==> src/rtl/au_pkg.sv <==
// Shared arithmetic-unit definitions: prefix-network architecture codes and a
// behavioural leading-one reference for scoreboards.
package au_pkg;

    localparam int AU_ARCH_RIPPLE = 0;
    localparam int AU_ARCH_PREFIX = 1;
    localparam int AU_MAX_WIDTH   = 64;

    // One-hot of the most significant set bit among the low `width` bits of a.
    function automatic logic [AU_MAX_WIDTH-1:0] lzd_onehot(
        input logic [AU_MAX_WIDTH-1:0] a,
        input int                      width
    );
        logic [AU_MAX_WIDTH-1:0] result;
        logic                    found;
        result = '0;
        found  = 1'b0;
        for (int i = AU_MAX_WIDTH - 1; i >= 0; i--) begin
            if (!found && (i < width) && a[i]) begin
                result[i] = 1'b1;
                found     = 1'b1;
            end
        end
        return result;
    endfunction

endpackage

==> src/rtl/au_prefix_or.sv <==
// MSB-first prefix OR: p[i] is the OR of a[WIDTH-1:i]. ARCH selects a ripple
// chain or a Sklansky log-depth tree; both compute the same function.
module au_prefix_or
    import au_pkg::*;
#(
    parameter int WIDTH = 8,
    parameter int ARCH  = AU_ARCH_RIPPLE
) (
    input  logic [WIDTH-1:0] a,
    output logic [WIDTH-1:0] p
);

    generate
        if (ARCH == AU_ARCH_PREFIX) begin : g_sklansky
            localparam int LEVELS = (WIDTH > 1) ? $clog2(WIDTH) : 1;

            // Index 0 of r is the MSB of a, so a standard LSB-first tree applies.
            logic [WIDTH-1:0] r;
            logic [WIDTH-1:0] lvl [LEVELS+1];

            for (genvar gi = 0; gi < WIDTH; gi++) begin : g_rev
                assign r[gi]           = a[WIDTH-1-gi];
                assign p[WIDTH-1-gi]   = lvl[LEVELS][gi];
            end

            // Upper half of each 2^k block ORs in the last bit of its lower half;
            // indices past WIDTH simply do not exist, which prunes the tree.
            always_comb begin
                for (int k = 0; k <= LEVELS; k++) begin
                    lvl[k] = '0;
                end
                lvl[0] = r;
                for (int k = 1; k <= LEVELS; k++) begin
                    for (int j = 0; j < WIDTH; j++) begin
                        if (j[k-1]) begin
                            lvl[k][j] = lvl[k-1][j]
                                      | lvl[k-1][((j >> k) << k) + (1 << (k - 1)) - 1];
                        end else begin
                            lvl[k][j] = lvl[k-1][j];
                        end
                    end
                end
            end
        end else begin : g_ripple
            always_comb begin
                p            = '0;
                p[WIDTH-1]   = a[WIDTH-1];
                for (int i = WIDTH - 2; i >= 0; i--) begin
                    p[i] = p[i+1] | a[i];
                end
            end
        end
    endgenerate

endmodule

==> src/rtl/au_lead_zero_det.sv <==
// Registered leading-one detector: one-hot of the most significant '1' in a,
// plus a flag when a is all zeros. One pipeline stage.
module au_lead_zero_det
    import au_pkg::*;
#(
    parameter int WIDTH = 8,
    parameter int ARCH  = AU_ARCH_RIPPLE
) (
    input  logic             clk,
    input  logic             rst_n,
    input  logic [WIDTH-1:0] a,
    output logic [WIDTH-1:0] z,
    output logic             no_det
);

    logic [WIDTH-1:0] p;
    logic [WIDTH-1:0] zc;
    logic             no_det_c;

    au_prefix_or #(
        .WIDTH (WIDTH),
        .ARCH  (ARCH)
    ) u_prefix_or (
        .a (a),
        .p (p)
    );

    // A bit is the leader when it is set and nothing above it is.
    generate
        for (genvar gi = 0; gi < WIDTH; gi++) begin : g_onehot
            if (gi == WIDTH - 1) begin : g_msb
                assign zc[gi] = a[gi];
            end else begin : g_low
                assign zc[gi] = a[gi] & ~p[gi+1];
            end
        end
    endgenerate

    assign no_det_c = ~p[0];

    always_ff @(posedge clk or negedge rst_n) begin
        if (!rst_n) begin
            z      <= '0;
            no_det <= 1'b1;
        end else begin
            z      <= zc;
            no_det <= no_det_c;
        end
    end

endmodule

==> config.mk <==
export PLATFORM = ihp-sg13g2
export DESIGN_NAME = au_lead_zero_det
export DESIGN_NICKNAME = d
export VERILOG_FILES = /design/src/rtl/au_pkg.sv /design/src/rtl/au_prefix_or.sv /design/src/rtl/au_lead_zero_det.sv
export SDC_FILE = /design/constraint.sdc
export NUM_CORES = 1
export LEC_CHECK = 0
export ABC_CLOCK_PERIOD_IN_PS = 1500
export BUFFER_PORTS_ARGS = -buffer_cell sg13g2_buf_2
export CAP_MARGIN = 25
export CORE_AREA = 17 17 80 83
export CTS_CLUSTER_DIAMETER = 200
export DETAILED_ROUTE_END_ITERATION = 16
export DIE_AREA = 0 0 97 100
export SLEW_MARGIN = 20
export SYNTH_ARGS = -nofsm -noshare
export SYNTH_HDL_FRONTEND = slang
export SYNTH_SLANG_ARGS = --single-unit
==> constraint.sdc <==
create_clock -name clk -period 1.5 [get_ports clk]
set_input_delay 0.075 -clock clk [delete_from_list [all_inputs] [get_ports clk]]
set_output_delay 0.075 -clock clk [all_outputs]
set_load 0.05 [all_outputs]
==> results.yml <==
status:
  outcome: "completed"
clock_network:
  cts_root_buf: "buf_2"
  cts.reportedPaths.clkPinSlew_ns: 0.05
  cts_made_buffers: 3
  hold_buffers: 0
  cts_buffer_depth: 2
  postCtsSetupBuffers: 0
  cts_tree: "done"
  clkSinkCount: 9
  cts.repair.resized: 0
  h-tree-depth: 1
yosys:
  yosysUniqueCellTypes: 10
  synth_top_area_share_pct: 71.89
  synth_top_area_cell: "dfrbpq_1"
  yosysSeqAreaShare_pct: 71.89
  syn-num-nets: 36
  ys_ff_latch: 9
  synthesis.area_um2: 613.3
  syn_inst: 26
  ys_warn_count: 1
  netlist_top_cells_area: "dfrbpq_1 (72%), nor4_2 (7.1%), nor4_1 (5.3%)"
  syn_avg_cell_area_um2: 23.59
setup_path:
  endpoint_kind: "primary output"
  startpoint_type: "flip-flop"
  crit_path_top_delay_cell: "dfrbpq_1"
  crit_required_ns: 1.42
  critical_path_class: "reg -> out"
  critPathMaxFanout: 1
  critPathMaxStageDelay_ns: 0.18
  crit_chain: "inv_1 > buf_2"
  arrival_ns: 0.49
sta:
  slew_viol_final: 0
  worst_pin_slew_ns: 0.2101
  max_freq_mhz: 1755
  setup_violations: 0
  rsz0062_at_grt: "false"
  fin_crit_sh_pct: 37.99
  tns_ns: 0
  layout_min_cycle_time_ns: 0.5698
  maxSlewHeadroom_pct: 91.62
  drv_fanout: 0
  layout_setup_ws_ns: 0.9302
  hold_violations: 0
floorplanning:
  die_w_um: 97
  die-area_mm2: 0.009700
  rows: 16
  io_pins: 19
  n_tap_cell: 0
  fp.dieH_um: 100
  fp.coreArea_mm2: 0.003774
  start_util_pct: 16.25
power_and_ir_drop:
  power_density_mw_per_mm2: 550.2
  p_leak_nw: 188.3
  vdd_drop_max_v: 0.002208
  p_total_uw: 449.2
cells_and_area:
  area_growth_pct: 33.14
  nets: 60
  finalInstanceArea_um2: 816.5
  multi_input_area_um2: 145.2
  n_fill_cell: 267
  regArea_um2: 440.9
  drive_above_1_share_pct: 48.98
  antennaDiodeCount: 0
  final_cells: 49
global_route:
  grtUsageTotal_pct: 2.106
  grt_first_pass_wirelength_mm: 1.922
  grt_pass1_vias: 286
  antenna_found_initial: 0
  grt-ovfl-total: 0
  grt_max_degree: 9
routing:
  wl_per_cell_um: 24.57
  firstDrtPassIters: 3
  drcViolationCount: 0
  ant_nets: 0
  drt-initial-drc-count: 21
  drt_wl_total_mm: 1.204
  vias: 254
  routed_via_density: 5.184
worst_hold_path:
  min_path_cells: 1
  min_path_type: "in -> reg"
placed_design:
  gp_congestion: 0.4968
  dp_worst_setup_slack_ns: 0.8262
  io_buffers: 18
  postPlaceCellArea_um2: 783.8
  dp.cells: 45
flow_run:
  cap_viol_max_count: 0
-- final cells by class --
class                   instances  share of cell area, %
inverters                       5                  3.333
clock buffers                   3                  3.333
multi-input cells              12                  17.78
repair buffers                 19                  20.89
clock inverters                 1                 0.6667
flip-flops and latches          9                  54.00
-- metal layers --
layer	wire length [um]	share of wire, %	GRT usage [%]	vias to the layer above
Metal5	0	0	0	-
Metal4	0	0	0	0
Metal3	683	57	3.798	0
Metal2	520	43	4.742	113
Metal1	-	-	-	141
-- power by group --
group / internal, mW / switching (mW) / total [mW]
Clock: 0.0416 / 0.0493 / 0.0911
Sequential: 0.324 / 0.000633 / 0.324
Combinational: 0.0121 / 0.0217 / 0.0338
Total: 0.377 / 0.0716 / 0.449
-- kinds of logic (layout without fill, tap and decap cells) --
| logic type | after synthesis | in the layout | synth area share (%) |
|---|---|---|---|
| flip-flops | 9 | 9 | 71.89 |
| AND/OR/NAND/NOR | 12 | 12 | 23.67 |
| buffers and inverters | 5 | 28 | 4.438 |
-- worst max-delay path, delay by kind of cell, from the launching register on --
| family | cells | cell delay (ns) |
|---|---|---|
| flops | 1 | 0.18 |
| buf+inv | 2 | 0.17 |
-- flip-flops by register name (all words and copies together), names as in the netlist --
signal,count
z,8
no_det,1
-- path summary, 6_finish.rpt --
kind	startpoint	to
worst max-delay path	no_det$_DFF_PN1_	no_det
min in group asynchronous	rst_n	z[1]$_DFF_PN0_
max in group asynchronous	rst_n	z[5]$_DFF_PN0_
worst min-delay path	a[7]	z[7]$_DFF_PN0_
-- placed cells by master, fill, tap and decap left out --
| cell type | n |
|---|---|
| buf_2 | 21 |
| dfrbpq_1 | 9 |
| inv_1 | 6 |
| nor4_1 | 3 |
| nor4_2 | 2 |
| nor3_1 | 2 |
| nand2_1 | 1 |
| or4_2 | 1 |
| nand2b_1 | 1 |
| and2_1 | 1 |
| nor2b_1 | 1 |
| buf_1 | 1 |
-- cells in the mapped netlist --
master / instances
and2_1: 1
nor4_2: 2
or4_2: 1
nand2b_1: 1
inv_1: 5
nor3_1: 2
nand2_1: 1
nor2b_1: 1
dfrbpq_1: 9
nor4_1: 3
-- through the flow --
step	utilization, %	hold WS, ns
final	21.63	0.03404
after global routing	21.63	0.02583
after CTS	21.63	0.03028
after detailed placement	20.77	0.1994
after global placement	20.77	0.1994
after floorplan	-	0.1072
Note: power is estimated with default switching activity, not from simulation.
